## src/rtl/ysyx_22040237_wb_sched.sv

```systemverilog
// Write-back scheduler: two buffered producers (ALU, LSU) share the single GPR write port,
// with a per-GPR pending-write scoreboard for decode RAW/WAW stalls.

// Generic single-clock FIFO buffering one write-back producer.
// Latency: an entry pushed at edge N is at the head during the cycle after edge N.
// Backpressure: full_o depends only on the stored count; a push is dropped while full.
module ysyx_22040237_wb_fifo #(
    parameter int DEPTH = 2,
    parameter int W     = 69
) (
    input  logic         clk,
    input  logic         rst_n,
    input  logic         push_i,
    input  logic [W-1:0] push_dat_i,
    input  logic         pop_i,
    output logic [W-1:0] head_dat_o,
    output logic         full_o,
    output logic         empty_o
);
    localparam int          AW       = $clog2(DEPTH);
    localparam logic [AW:0] FULL_CNT = (AW+1)'(DEPTH);

    logic [W-1:0]  mem_q [DEPTH];
    logic [AW-1:0] wr_ptr_q, wr_ptr_d;
    logic [AW-1:0] rd_ptr_q, rd_ptr_d;
    logic [AW:0]   cnt_q, cnt_d;
    logic          do_push;
    logic          do_pop;

    assign full_o     = (cnt_q == FULL_CNT);
    assign empty_o    = (cnt_q == '0);
    assign do_push    = push_i && !full_o;
    assign do_pop     = pop_i && !empty_o;
    assign head_dat_o = mem_q[rd_ptr_q];

    // DEPTH is a power of two, so plain increment wraps the pointers modulo DEPTH.
    always_comb begin
        wr_ptr_d = wr_ptr_q;
        rd_ptr_d = rd_ptr_q;
        cnt_d    = cnt_q;
        if (do_push) wr_ptr_d = wr_ptr_q + 1'b1;
        if (do_pop)  rd_ptr_d = rd_ptr_q + 1'b1;
        case ({do_push, do_pop})
            2'b10:   cnt_d = cnt_q + 1'b1;
            2'b01:   cnt_d = cnt_q - 1'b1;
            default: cnt_d = cnt_q;
        endcase
    end

    always_ff @(posedge clk or negedge rst_n) begin
        if (!rst_n) begin
            wr_ptr_q <= '0;
            rd_ptr_q <= '0;
            cnt_q    <= '0;
        end else begin
            wr_ptr_q <= wr_ptr_d;
            rd_ptr_q <= rd_ptr_d;
            cnt_q    <= cnt_d;
        end
    end

    always_ff @(posedge clk) begin
        if (do_push) mem_q[wr_ptr_q] <= push_dat_i;
    end
endmodule

// Round-robin write-back scheduler in front of the GPR write port, plus pending-write scoreboard.
// Latency: uncontended request accepted at edge N drives rd_wr_en_o during cycle N+1..N+2.
// Backpressure: alu/lsu_ready_o = FIFO not full; iss_ready_o = 0 while the target counter is saturated.
module ysyx_22040237_wb_sched #(
    parameter int DEPTH = 2,
    parameter int CNT_W = 2
) (
    input  logic        clk,
    input  logic        rst_n,
    input  logic        alu_valid_i,
    output logic        alu_ready_o,
    input  logic [4:0]  alu_rd_idx_i,
    input  logic [63:0] alu_data_i,
    input  logic        lsu_valid_i,
    output logic        lsu_ready_o,
    input  logic [4:0]  lsu_rd_idx_i,
    input  logic [63:0] lsu_data_i,
    input  logic        iss_valid_i,
    input  logic [4:0]  iss_rd_idx_i,
    output logic        iss_ready_o,
    output logic        rd_wr_en_o,
    output logic [4:0]  rd_wr_idx_o,
    output logic [63:0] rd_wr_data_o,
    output logic [31:0] busy_o
);
    typedef struct packed {
        logic [4:0]  idx;
        logic [63:0] dat;
    } wb_req_t;

    typedef enum logic {
        RR_ALU = 1'b0,
        RR_LSU = 1'b1
    } rr_e;

    localparam logic [CNT_W-1:0] CNT_MAX = '1;

    wb_req_t alu_push_dat, lsu_push_dat;
    wb_req_t alu_head, lsu_head, gnt_req;
    logic    alu_full, alu_empty;
    logic    lsu_full, lsu_empty;
    logic    alu_gnt, lsu_gnt;
    rr_e     rr_q, rr_d;

    logic        wr_en_q, wr_en_d;
    logic [4:0]  wr_idx_q, wr_idx_d;
    logic [63:0] wr_dat_q, wr_dat_d;

    logic [31:0][CNT_W-1:0] cnt_q, cnt_d;
    logic [31:0]            inc_vec, dec_vec;

    assign alu_push_dat = '{idx: alu_rd_idx_i, dat: alu_data_i};
    assign lsu_push_dat = '{idx: lsu_rd_idx_i, dat: lsu_data_i};
    assign alu_ready_o  = !alu_full;
    assign lsu_ready_o  = !lsu_full;

    ysyx_22040237_wb_fifo #(.DEPTH(DEPTH), .W($bits(wb_req_t))) u_alu_fifo (
        .clk        (clk),
        .rst_n      (rst_n),
        .push_i     (alu_valid_i),
        .push_dat_i (alu_push_dat),
        .pop_i      (alu_gnt),
        .head_dat_o (alu_head),
        .full_o     (alu_full),
        .empty_o    (alu_empty)
    );

    ysyx_22040237_wb_fifo #(.DEPTH(DEPTH), .W($bits(wb_req_t))) u_lsu_fifo (
        .clk        (clk),
        .rst_n      (rst_n),
        .push_i     (lsu_valid_i),
        .push_dat_i (lsu_push_dat),
        .pop_i      (lsu_gnt),
        .head_dat_o (lsu_head),
        .full_o     (lsu_full),
        .empty_o    (lsu_empty)
    );

    // The rr pointer only advances when both producers compete.
    always_comb begin
        alu_gnt = 1'b0;
        lsu_gnt = 1'b0;
        rr_d    = rr_q;
        if (!alu_empty && !lsu_empty) begin
            if (rr_q == RR_LSU) begin
                lsu_gnt = 1'b1;
                rr_d    = RR_ALU;
            end else begin
                alu_gnt = 1'b1;
                rr_d    = RR_LSU;
            end
        end else if (!alu_empty) begin
            alu_gnt = 1'b1;
        end else if (!lsu_empty) begin
            lsu_gnt = 1'b1;
        end
    end

    assign gnt_req = alu_gnt ? alu_head : lsu_head;

    // x0 targets are still popped and loaded, but never enabled.
    always_comb begin
        wr_en_d  = 1'b0;
        wr_idx_d = wr_idx_q;
        wr_dat_d = wr_dat_q;
        if (alu_gnt || lsu_gnt) begin
            wr_en_d  = (gnt_req.idx != 5'd0);
            wr_idx_d = gnt_req.idx;
            wr_dat_d = gnt_req.dat;
        end
    end

    assign iss_ready_o = (iss_rd_idx_i == 5'd0) || (cnt_q[iss_rd_idx_i] != CNT_MAX);

    always_comb begin
        inc_vec = '0;
        dec_vec = '0;
        if (iss_valid_i && iss_ready_o) inc_vec[iss_rd_idx_i] = 1'b1;
        if (wr_en_q)                    dec_vec[wr_idx_q]     = 1'b1;
        inc_vec[0] = 1'b0;
        dec_vec[0] = 1'b0;
    end

    // Decrement is the same edge the regfile captures the write; underflow is clamped.
    always_comb begin
        cnt_d = cnt_q;
        for (int i = 1; i < 32; i++) begin
            if (inc_vec[i] && !dec_vec[i]) begin
                cnt_d[i] = cnt_q[i] + 1'b1;
            end else if (dec_vec[i] && !inc_vec[i] && (cnt_q[i] != '0)) begin
                cnt_d[i] = cnt_q[i] - 1'b1;
            end
        end
    end

    always_comb begin
        busy_o = '0;
        for (int i = 1; i < 32; i++) busy_o[i] = (cnt_q[i] != '0);
    end

    always_ff @(posedge clk or negedge rst_n) begin
        if (!rst_n) begin
            rr_q     <= RR_LSU;
            wr_en_q  <= 1'b0;
            wr_idx_q <= '0;
            wr_dat_q <= '0;
            cnt_q    <= '0;
        end else begin
            rr_q     <= rr_d;
            wr_en_q  <= wr_en_d;
            wr_idx_q <= wr_idx_d;
            wr_dat_q <= wr_dat_d;
            cnt_q    <= cnt_d;
        end
    end

    assign rd_wr_en_o   = wr_en_q;
    assign rd_wr_idx_o  = wr_idx_q;
    assign rd_wr_data_o = wr_dat_q;
endmodule

```

## config.mk

```make
export PLATFORM = asap7
export DESIGN_NAME = ysyx_22040237_wb_sched
export DESIGN_NICKNAME = d
export VERILOG_FILES = /design/src/rtl/ysyx_22040237_wb_sched.sv
export SDC_FILE = /design/constraint.sdc
export NUM_CORES = 1
export LEC_CHECK = 0
export ABC_AREA = 1
export BUFFER_PORTS_ARGS = -buffer_cell BUFx3_ASAP7_75t_R
export CAP_MARGIN = 20
export CELL_PAD_IN_SITES_DETAIL_PLACEMENT = 1
export CELL_PAD_IN_SITES_GLOBAL_PLACEMENT = 1
export CORE_AREA = 3 3 27.9 28.1
export CORNER = BC
export CTS_BUF_LIST = BUFx4_ASAP7_75t_R
export DETAILED_ROUTE_END_ITERATION = 16
export DIE_AREA = 0 0 30.9 31.1
export PLACE_DENSITY_LB_ADDON = 0.1
export SLEW_MARGIN = 30
export SYNTH_ARGS = -nofsm -noshare
export SYNTH_HDL_FRONTEND = slang
export SYNTH_SLANG_ARGS = --single-unit
```

## constraint.sdc

```tcl
# times in ps, capacitances in fF
create_clock -name clk -period 718 [get_ports clk]
set_clock_uncertainty 5 [all_clocks]
set_input_delay 143.6 -clock clk [delete_from_list [all_inputs] [get_ports clk]]
set_output_delay 143.6 -clock clk [all_outputs]
set_load 3 [all_outputs]
```

==> metrics.txt, run 1 <==
Syn Inst Count 2422; Initial DRC Count 428; hold buffer count at CTS 0; run status complete, no violations; vias in the first global route around 21000; CP Class input port to output pin; max-slew violations 0; first-pass iteration count of the detailed router 4; proportion of layout cells with a drive suffix above 1 between 20% and 30%; Sequential Power Share 36.8%; worst min-delay path class register to register; Synth area leader DFFHQNx1; Area Overhead vs Synth 12.7%; # rows 92; Lkg Pwr between 150 and 200 nW; M3 wire length roughly 4.1 mm; Final period util a little over 80%; xor/xnor share of the synthesized area under 10%; I/O Buffers between 200 and 300; I/O pin count roughly 250; gr usage total roughly a tenth; CP Capture Type output pin; maximum VDD drop ~5 mV; clock tree sinks 417; TritonCTS buffer count 75; Starting Density 51.5%; CP max FO 41; Compound-Gate Fraction of Synth Area around a quarter; sequential-to-total area share from yosys stat between 40 and 50%; total grt overflow 0; Vert. Die Dim between 30 and 40 um; Avg Inst Size Synth about 0.13 um2; Max Cap Viol 0; adder-cell share of the synthesized area 0%; CP required between 500 and 600 ps; hold slack final around 33 ps; # DRC 0; fin nets around 2900; worst skew pair latency 78 ps; top cells by area in the synthesized netlist DFFHQNx1 25%, DFFASRHQNx1 17%, AO21x1 12%, NOR2x1 10%, OAI21x1 4.0%; Comb power frac between 50% and 60%; synth unique cells 37; Worst-Margin Slew 197 ps; drt wl/cell approximately 2.8 um; Detailed Route WL about 8.6 mm; M2 Wirelength 3.10 mm; Switching Share approximately 39%; CTS resizes 0; Final ANT Viol Nets 0; Pint approximately 3.4 mW; # diodes 0; Clock Path Buffers 3; switching power approximately 2.2 mW; Clock power frac a little over an eighth; M4 wire len approximately 900 um; Worst EP arrival 445 ps; Setup crit start kind input port; GPL Wtd Cong roughly 0.58; Power Density around 16000 mW/mm2; share of the synthesized area in the top cell type between 20% and 30%; Vias 22800; final hold violations 0; Clock transition at path regs about 13 ps; core area about 600 um2; pin count of the biggest net entering global routing roughly 110; CTS tree done; root buffer cell BUFx4; maximum clock rate about 1700 MHz; simple-gate area share of the yosys netlist 23.9%; DR vias/cell 7.57; largest family of logic cells by synthesized area compound AO/OA/AOI/OAI gates; most frequent cells in the layout 442 x AO21x1, 376 x NOR2x1, 276 x DFFHQNx1, 261 x BUFx3, 207 x INVx1; first-pass GRT wire length roughly 13 mm; setup TNS 0 ps; Yosys reg bits 417; # setup viols final 0; unrepaired setup endpoints after global routing no; Ys Warns 1; Chip Width between 30 and 40 um; mapped cell area 318 um2; commonest non-fill, non-tap cell in the layout AO21x1; Post-CTS Setup Inserts 0; DIE AREA roughly 960 um2; FILL cells roughly 4400; H-tree depth reported by CTS 3; DP HPWL approximately 6.1 mm; Max-slew headroom 38.5%; Final Critical Period 594 ps
## sequential cells by signal (all words and copies together), names as in the netlist
signal,flops
u_alu_fifo.mem_q,138
u_lsu_fifo.mem_q,138
rd_wr_data_o,64
cnt_q,62
rd_wr_idx_o,5
u_alu_fifo.cnt_q,2
u_lsu_fifo.cnt_q,2
rd_wr_en_o,1
rr_q,1
u_alu_fifo.rd_ptr_q,1
u_alu_fifo.wr_ptr_q,1
u_lsu_fifo.rd_ptr_q,1
u_lsu_fifo.wr_ptr_q,1
## final timing paths
kind,cells after the start,slack [ps],to,startpoint
min in group asynchronous,1,66,rd_wr_data_o[14]$_DFFE_PN0P_,rst_n
max in group asynchronous,3,503,cnt_q[60]$_DFFE_PN0P_,rst_n
min reg2reg,1,33,rd_wr_data_o[22]$_DFFE_PN0P_,rd_wr_data_o[22]$_DFFE_PN0P_
min,1,33,rd_wr_data_o[22]$_DFFE_PN0P_,rd_wr_data_o[22]$_DFFE_PN0P_
max reg2reg,5,287,rd_wr_data_o[6]$_DFFE_PN0P_,u_alu_fifo.cnt_q[0]$_DFFE_PN0P_
max,11,124,iss_ready_o,iss_rd_idx_i[0]
## logic make-up after synthesis
family | count (synthesis)
flops | 417
compound gates | 788
simple gates | 817
other cells | 2
xor+xnor | 25
buf+inv | 373
## routing by layer
metal | vias up | track usage, %
M1 | 8532 | -
M2 | 12700 | 21.9
M3 | 1181 | 21.2
M4 | 313 | 3.92
M5 | 2 | 3.30
M6 | 0 | 0
M7 | - | 0
## final cells by class
type,count,area [um2],share of cell area (%)
tie,142,6.21,1.74
timing repair buffer,278,27.8,7.78
inverter,217,9.80,2.74
sequential,417,134,37.4
tap,184,5.37,1.50
clock buffer,115,11.7,3.28
clock inverter,22,1.33,0.371
multi-input combinational,1630,162,45.2
## worst max-delay path: stages
cell	delay, ps
BUFx3	29
INVx3	79
NOR2x2	43
NAND2x1	24
INVx1	11
OAI21x1	11
NAND2x1	8
NOR2x1	13
NAND2x2	9
NAND2x1	10
BUFx3	15
## Yosys cell counts
| master | n |
|---|---|
| AO21x1 | 442 |
| NOR2x1 | 377 |
| DFFHQNx1 | 276 |
| INVx1 | 209 |
| NAND2x1 | 142 |
| DFFASRHQNx1 | 141 |
| BUFx2 | 124 |
| OAI21x1 | 110 |
| AND2x2 | 105 |
| AOI21x1 | 100 |
| OA211x2 | 64 |
| OR2x2 | 62 |
| AND3x1 | 55 |
| OAI22x1 | 42 |
| NAND3x1 | 38 |
| XOR2x2 | 22 |
| BUFx3 | 19 |
| AOI211x1 | 18 |
| NOR3x1 | 15 |
| OR3x1 | 11 |
| BUFx6f | 9 |
| OA21x2 | 9 |
| INVx2 | 5 |
| OR4x1 | 5 |
| AO32x1 | 3 |
| NAND2x2 | 3 |
| NOR2x2 | 3 |
| XNOR2x2 | 3 |
| BUFx4f | 2 |
| BUFx12f | 1 |
| BUFx4 | 1 |
| INVx3 | 1 |
| INVx5 | 1 |
| INVx8 | 1 |
| NOR3x2 | 1 |
| TIEHIx1 | 1 |
| TIELOx1 | 1 |
## through the flow
stage,power (mW),setup WS [ps],utilization [%],instances,instance area [um2]
finish,5.59,124,58.0,3005,358
global route,5.78,124,58.0,3005,358
CTS,5.57,151,57.4,2994,354
detailed placement,4.85,115,55.3,2857,341
global placement,4.80,114,55.1,2853,340
floorplan,4.30,304,-,2562,324
## power by group through the flow
stage	Clock, mW	Combinational, mW	Sequential (mW)
6_report	0.728	2.80	2.06
2_1_floorplan	0	2.26	2.03
4_1_cts	0.733	2.78	2.06
3_3_place_gp	0	2.73	2.07
5_1_grt	0.765	2.93	2.08
3_5_place_dp	0	2.77	2.08
Power figures use the tool's default switching activity.
==> inputs of run 2 (changes only) <==
--- a/config.mk
+++ b/config.mk
@@ -10,11 +10,11 @@
 export CAP_MARGIN = 20
 export CELL_PAD_IN_SITES_DETAIL_PLACEMENT = 1
 export CELL_PAD_IN_SITES_GLOBAL_PLACEMENT = 1
-export CORE_AREA = 3 3 27.9 28.1
+export CORE_AREA = 3 3 28.6 28.8
 export CORNER = BC
 export CTS_BUF_LIST = BUFx4_ASAP7_75t_R
 export DETAILED_ROUTE_END_ITERATION = 16
-export DIE_AREA = 0 0 30.9 31.1
+export DIE_AREA = 0 0 31.6 31.8
 export PLACE_DENSITY_LB_ADDON = 0.1
 export SLEW_MARGIN = 30
 export SYNTH_ARGS = -nofsm -noshare
==> constraint.sdc (replaced) <==
# times in ps, capacitances in fF
create_clock -name clk -period 590 [get_ports clk]
set_clock_uncertainty 5 [all_clocks]
set_input_delay 118 -clock clk [delete_from_list [all_inputs] [get_ports clk]]
set_output_delay 118 -clock clk [all_outputs]
set_load 3 [all_outputs]
==> run 2 against run 1 <==
Effect of this change: count of clock-buffer cells in the layout is 4 higher; largest cell class unchanged; power is 22% higher; global-route usage is 0.27 points lower; setup slack worse by 23 ps; largest power group unchanged; clock power is 23% higher; critical path depth stayed put; die area is 4.6% higher.
==> metrics.txt, run 2 (same netlist as run 1, synthesis figures left out) <==
final total power 6.82 mW (+22%); final worst slack 101 ps (-23.4 ps); most frequent cells in the layout 441 x AO21x1, 376 x NOR2x1, 276 x DFFHQNx1, 264 x BUFx3, 207 x INVx1; multi-input logic area 162 um2 (about the same); DP HPWL 6.17 mm (+1.2%); fin nets 2916 (+0.24%); commonest non-fill, non-tap cell in the layout AO21x1; post-placement setup slack 88.7 ps (-25.9 ps); Vias 22700 (-0.057%); M3 wire length 4.17 mm (+0.68%); slowest stage cell on the critical path INVx3; Worst R2R Path Depth 6 (+1); first-pass GRT wire length 12.8 mm (+1.4%); delay-heaviest family, CP buffers and inverters; vias in the first global route 21600 (+0.88%); DR vias/cell 7.43 (-1.9%); # setup viols final 0 (unchanged); Area Overhead vs Synth 13.4%; proportion of layout cells with a drive suffix above 1 25.0% (+0.14 points); maximum clock rate roughly 2000 MHz; Starting Density 49.0% (-2.5 points); first-pass iteration count of the detailed router 4 (unchanged); Chip Width 31.6 um (+2.3%); run status complete, no violations; # rows 94 (+2.2%); Critical Path End iss_ready_o; unrepaired setup endpoints after global routing no; I/O Buffers 251 (unchanged); # diodes 0 (unchanged); FILL cells 4640 (+4.3%); max-slew violations 0 (unchanged); flop-to-flop setup slack 207 ps (-80 ps); setup TNS 0 ps (unchanged); Worst-Margin Slew 197 ps (-0.182 ps); # DRC 0 (unchanged); core area 648 um2 (+5.1%); Max Cap Viol 0 (unchanged); I/O pin count 253 (unchanged); TritonCTS buffer count 75 (unchanged); DIE AREA 0.00100 mm2 (+4.6%); maximum VDD drop 6.01 mV (+18%); Power Density 18900 mW/mm2 (+21%); drt wl/cell 2.83 um (-0.42%); capturing point of the worst reg2reg path rd_wr_data_o[57]$_DFFE_PN0P_; worst skew pair latency 78 ps (about the same); M3 Usage GRT 20.5% (-0.70 points); CP Cell Sequence BUFx3 -> INVx3 -> NOR2x2 -> NAND2x1 -> INVx1 -> OAI21x1 -> NAND2x1 -> NOR2x1 -> NAND2x1 -> NAND2x1 -> BUFx3; pin count of the biggest net entering global routing 108 (+1.9%); total grt overflow 0 (unchanged); CP Class input port to output pin; Detailed Route WL 8.68 mm (+1.4%); Worst Setup SP iss_rd_idx_i[0]; stages on the worst setup path 11 (unchanged); Worst EP arrival 366 ps (-79 ps); CP Capture Type output pin; clock tree sinks 417 (unchanged); worst min-delay path class register to register; CTS tree done; M4 wire len 930 um (+3.4%); Max-slew headroom 38.5% (+0.057 points); CP required 467 ps (-102 ps); Final ANT Viol Nets 0 (unchanged); most frequent CP cell NAND2x1; max incr delay on CP 54 ps (-25 ps); Lkg Pwr 200 nW (+0.64%); Post-CTS Setup Inserts 0 (unchanged); Final period util between 80% and 90%; register area 134 um2 (unchanged); M2 Wirelength 3.14 mm (+1.3%); worst r2r src u_alu_fifo.cnt_q[0]$_DFFE_PN0P_; root buffer cell BUFx4; H-tree depth reported by CTS 3 (unchanged); WP buf/inv 4 (unchanged); Initial DRC Count 388 (-9.3%); gr usage total 10.1% (-0.27 points); hold buffer count at CTS 0 (unchanged); Vert. Die Dim 31.8 um (+2.3%); Clock Path Buffers 3 (unchanged); Clock transition at path regs 14 ps (about the same); M4 Track Usage GR 3.68% (-0.23 points); CP max FO 31 (-24%); GPL Wtd Cong 0.578 (about the same); GRT busiest layer M2; final hold violations 0 (unchanged); M2 usage in global routing 21.5% (-0.37 points); CTS resizes 0 (unchanged); Final Critical Period 489 ps; Setup crit start kind input port
run 2: cell types whose count changed in the layout (fill, tap and decap cells not counted), sizes merged:
cell / delta
BUF: +11
INV: -7
run 2: cell type report:
type	count	area share (%)
flip-flops and latches	417	37.2
inverters	217	2.72
well taps	236	1.91
clock buffers	119	3.37
repair buffers	285	7.99
multi-input cells	1630	44.8
tie cells	142	1.72
clock inverters	15	0.255
run 2: layer usage:
| layer | part of all wire [%] | vias up |
|---|---|---|
| M1 | - | 8543 |
| M2 | 36 | 12800 |
| M3 | 48 | 1093 |
| M4 | 11 | 289 |
| M5 | 5.0 | 0 |
| M6 | 0 | 0 |
| M7 | 0 | - |
run 2: how the worst min path moves through the flow:
stage / startpoint / cells past startpoint / end / slack, ps
6_report: rd_wr_data_o[48]$_DFFE_PN0P_ / 1 / rd_wr_data_o[48]$_DFFE_PN0P_ / 33
3_5_place_dp: rd_wr_data_o[1]$_DFFE_PN0P_ / 1 / rd_wr_data_o[1]$_DFFE_PN0P_ / 33
3_3_place_gp: rd_wr_data_o[10]$_DFFE_PN0P_ / 1 / rd_wr_data_o[10]$_DFFE_PN0P_ / 33
4_1_cts: rd_wr_data_o[1]$_DFFE_PN0P_ / 1 / rd_wr_data_o[1]$_DFFE_PN0P_ / 33
5_1_grt: rst_n / 1 / cnt_q[9]$_DFFE_PN0P_ / 33
2_1_floorplan: rd_wr_data_o[10]$_DFFE_PN0P_ / 1 / rd_wr_data_o[10]$_DFFE_PN0P_ / 32
run 2: metrics by stage:
stage / hold WS [ps] / utilization [%] / instance area, um2 / instances
6_report: 33.3 / 55.6 / 360 / 3061
5_1_grt: 32.8 / 55.6 / 360 / 3061
3_3_place_gp: 32.9 / 52.8 / 342 / 2912
3_5_place_dp: 33.1 / 53.0 / 343 / 2915
4_1_cts: 33.3 / 55.0 / 356 / 3049
2_1_floorplan: 31.9 / - / 324 / 2562
run 2: where the power goes:
part | switching (mW) | internal [mW]
clock network | 0.411 | 0.482
logic | 1.76 | 1.67
registers | 0.468 | 2.03
==> inputs of run 3 (changes only) <==
--- a/config.mk
+++ b/config.mk
@@ -5,16 +5,16 @@
 export SDC_FILE = /design/constraint.sdc
 export NUM_CORES = 1
 export LEC_CHECK = 0
-export ABC_AREA = 1
+export ABC_AREA = 0
 export BUFFER_PORTS_ARGS = -buffer_cell BUFx3_ASAP7_75t_R
 export CAP_MARGIN = 20
 export CELL_PAD_IN_SITES_DETAIL_PLACEMENT = 1
 export CELL_PAD_IN_SITES_GLOBAL_PLACEMENT = 1
-export CORE_AREA = 3 3 28.6 28.8
+export CORE_AREA = 3 3 28.4 28.6
 export CORNER = BC
 export CTS_BUF_LIST = BUFx4_ASAP7_75t_R
 export DETAILED_ROUTE_END_ITERATION = 16
-export DIE_AREA = 0 0 31.6 31.8
+export DIE_AREA = 0 0 31.4 31.6
 export PLACE_DENSITY_LB_ADDON = 0.1
 export SLEW_MARGIN = 30
 export SYNTH_ARGS = -nofsm -noshare
==> constraint.sdc (replaced) <==
# times in ps, capacitances in fF
create_clock -name clk -period 503 [get_ports clk]
set_clock_uncertainty 5 [all_clocks]
set_input_delay 100.6 -clock clk [delete_from_list [all_inputs] [get_ports clk]]
set_output_delay 100.6 -clock clk [all_outputs]
set_load 3 [all_outputs]
==> run 3 against run 2 <==
Effect of this change: non-clock buffer count is 4 higher; power is 13% higher; via count is 0.91% lower; first-iteration DRC count is 31% higher; hold slack worse by 7.3 ps; core utilization is 0.78 points lower; die area is 1.3% lower; clock power is 20% higher; setup slack worse by 26 ps; count of clock-buffer cells in the layout is 8 higher; routed wire length is 8.5% lower; sequential share of layout area is 1.3 points higher.
==> metrics.txt, run 3 <==
run status complete, no violations; Yosys reg bits 417 (unchanged); Synth top cells by count 612 x AO21x1, 428 x NOR2x1, 284 x INVx1, 276 x DFFHQNx1, 159 x BUFx2; hold slack final 26.0 ps (-7.30 ps); pin count of the biggest net entering global routing 136 (+26%); sequential-to-total area share from yosys stat 43.6% (+1.4 points); first-pass GRT wire length 11.9 mm (-6.8%); Worst EP arrival 322 ps (-44 ps); maximum clock rate around 2300 MHz; synth unique cells 37 (unchanged); CP Cell Sequence BUFx3 -> INVx1 -> OA211x2 -> AO21x1 -> AO221x1 -> NOR3x1 -> AOI21x1 -> INVx4 -> BUFx3; Vias 22500 (-0.91%); most frequent CP cell BUFx3; Max-slew headroom 37.9% (-0.60 points); core area 636 um2 (-1.9%); max-slew violations 0 (unchanged); placed inst area 332 um2 (-3.3%); first-pass iteration count of the detailed router 5 (+1); post-layout instance area 348 um2 (-3.3%); Synth area leader DFFHQNx1; WP buf/inv 4 (unchanged); CP max FO 18 (-42%); # rows 93 (-1.1%); share of the synthesized area in the top cell type 26.2% (+0.86 points); Layout Cells excl Fill 3086 (+0.82%); unrepaired setup endpoints after global routing no; clock tree sinks 417 (unchanged); Initial DRC Count 507 (+31%); Vert. Die Dim 31.6 um (-0.63%); Syn Inst Count 2458 (+1.5%); drt wl/cell 2.57 um (-9.3%); Worst-Margin Slew 199 ps (+1.92 ps); proportion of layout cells with a drive suffix above 1 21.9% (-3.0 points); Placed Cells 2938 (+0.79%); Synth Flop Type DFFHQNx1; setup TNS 0 ps (unchanged); Clock transition at path regs 13 ps (about the same); Post-CTS Setup Inserts 0 (unchanged); # setup viols final 0 (unchanged); CP required 397 ps (-70 ps); Final ANT Viol Nets 0 (unchanged); DIE AREA 992 um2 (-1.3%); Detailed Route WL 7.94 mm (-8.5%); final hold violations 0 (unchanged); # DRC 0 (unchanged); root buffer cell BUFx4; Lkg Pwr 194 nW (-3.0%); gr usage total 9.31% (-0.75 points); worst skew pair latency 78 ps (about the same); TritonCTS buffer count 76 (+1.3%); Power Density 22100 mW/mm2 (+17%); Final period util between 80% and 90%; asr flop ratio synth 33.8% (unchanged); H-tree depth reported by CTS 3 (unchanged); I/O pin count 253 (unchanged); fin nets 2941 (+0.86%); # diodes 0 (unchanged); Ys Warns 1 (unchanged); I/O Buffers 251 (unchanged); DP HPWL 5.51 mm (-11%); slowest stage cell on the critical path OA211x2; DR vias/cell 7.30 (-1.7%); worst min-delay path class input port to asynchronous set/reset pin; Max Cap Viol 0 (unchanged); mapped cell area 307 um2 (-3.3%); Avg Inst Size Synth 0.125 um2 (-4.7%); Setup crit start kind input port; top-count cell post-synth AO21x1; CTS tree done; CP Capture Type output pin; Final Critical Period roughly 430 ps; Clock Path Buffers 3 (unchanged); Starting Density 48.3% (-0.68 points); commonest non-fill, non-tap cell in the layout AO21x1; vias in the first global route 21300 (-1.3%); flop-to-flop setup slack 165 ps (-42 ps); Chip Width 31.4 um (-0.63%); max incr delay on CP 47 ps (-8 ps); Area Overhead vs Synth 13.4% (about the same); delay-heaviest family, CP compound AO/OA/AOI/OAI gates; CTS resizes 0 (unchanged); maximum VDD drop 7.96 mV (+33%); CP Class input port to output pin; top cells by area in the synthesized netlist DFFHQNx1 26%, AO21x1 17%, DFFASRHQNx1 17%, NOR2x1 12%, INVx1 4.0%; total grt overflow 0 (unchanged); hold buffer count at CTS 0 (unchanged); GPL Wtd Cong 0.569 (-1.6%); most frequent cells in the layout 612 x AO21x1, 428 x NOR2x1, 283 x INVx1, 276 x DFFHQNx1, 269 x BUFx3
run 3: area by class of cell:
type                    count  area [um2]
flip-flops and latches    417         134
inverters                 286        12.6
multi-input cells        1581         147
fillers                  4666         288
repair buffers            289        27.8
clock inverters            11       0.685
well taps                 233        6.79
tie cells                 142        6.21
clock buffers             127        13.0
run 3: cells by family (layout without fill, tap and decap cells):
kind of cell | count (synthesis) | after routing | synth area share, %
AO/OA/AOI/OAI | 818 | 818 | 25.1
buffers and inverters | 458 | 713 | 8.55
flip-flops | 417 | 417 | 43.6
other | 2 | 142 | 0.0285
AND/OR/NAND/NOR | 756 | 756 | 22.3
XOR/XNOR | 7 | 7 | 0.366
run 3: final timing paths:
| check | endpoint | startpoint | depth (start not counted) |
|---|---|---|---|
| setup / recovery | iss_ready_o | iss_rd_idx_i[0] | 9 |
| hold / removal | cnt_q[7]$_DFFE_PN0P_ | rst_n | 1 |
| setup reg to reg | cnt_q[56]$_DFFE_PN0P_ | cnt_q[32]$_DFFE_PN0P_ | 11 |
| hold reg to reg | rd_wr_data_o[37]$_DFFE_PN0P_ | rd_wr_data_o[37]$_DFFE_PN0P_ | 1 |
| max in group asynchronous | rd_wr_data_o[32]$_DFFE_PN0P_ | rst_n | 2 |
| min in group clk | u_lsu_fifo.mem_q[1][38]$_DFFE_PP_ | lsu_data_i[38] | 2 |
run 3: where the power goes:
part           internal (mW)  total [mW]  switching, mW  leakage [nW]
Combinational           1.86        3.75           1.90           125
Clock                  0.600        1.07          0.474          10.1
Sequential              2.33        2.87          0.540          59.4
run 3: metrics by stage:
step	power (mW)	util, %	worst slack [ps]
final	7.70	54.8	75.0
after floorplan	6.04	-	117
after CTS	7.70	54.3	79.6
after global routing	7.99	54.8	68.6
after global placement	6.56	52.2	75.7
after detailed placement	6.63	52.2	71.2
run 3: routing by layer:
| layer | vias to the layer above | part of all wire [%] | global-route usage [%] | wire (um) |
|---|---|---|---|---|
| M1 | 8633 | - | - | - |
| M2 | 12500 | 37 | 19.7 | 2930 |
| M3 | 1092 | 47 | 18.6 | 3750 |
| M4 | 282 | 11 | 3.89 | 842 |
| M5 | 0 | 5.2 | 3.27 | 411 |
| M6 | 0 | 0 | 0 | 0 |
| M7 | - | 0 | 0 | 0 |
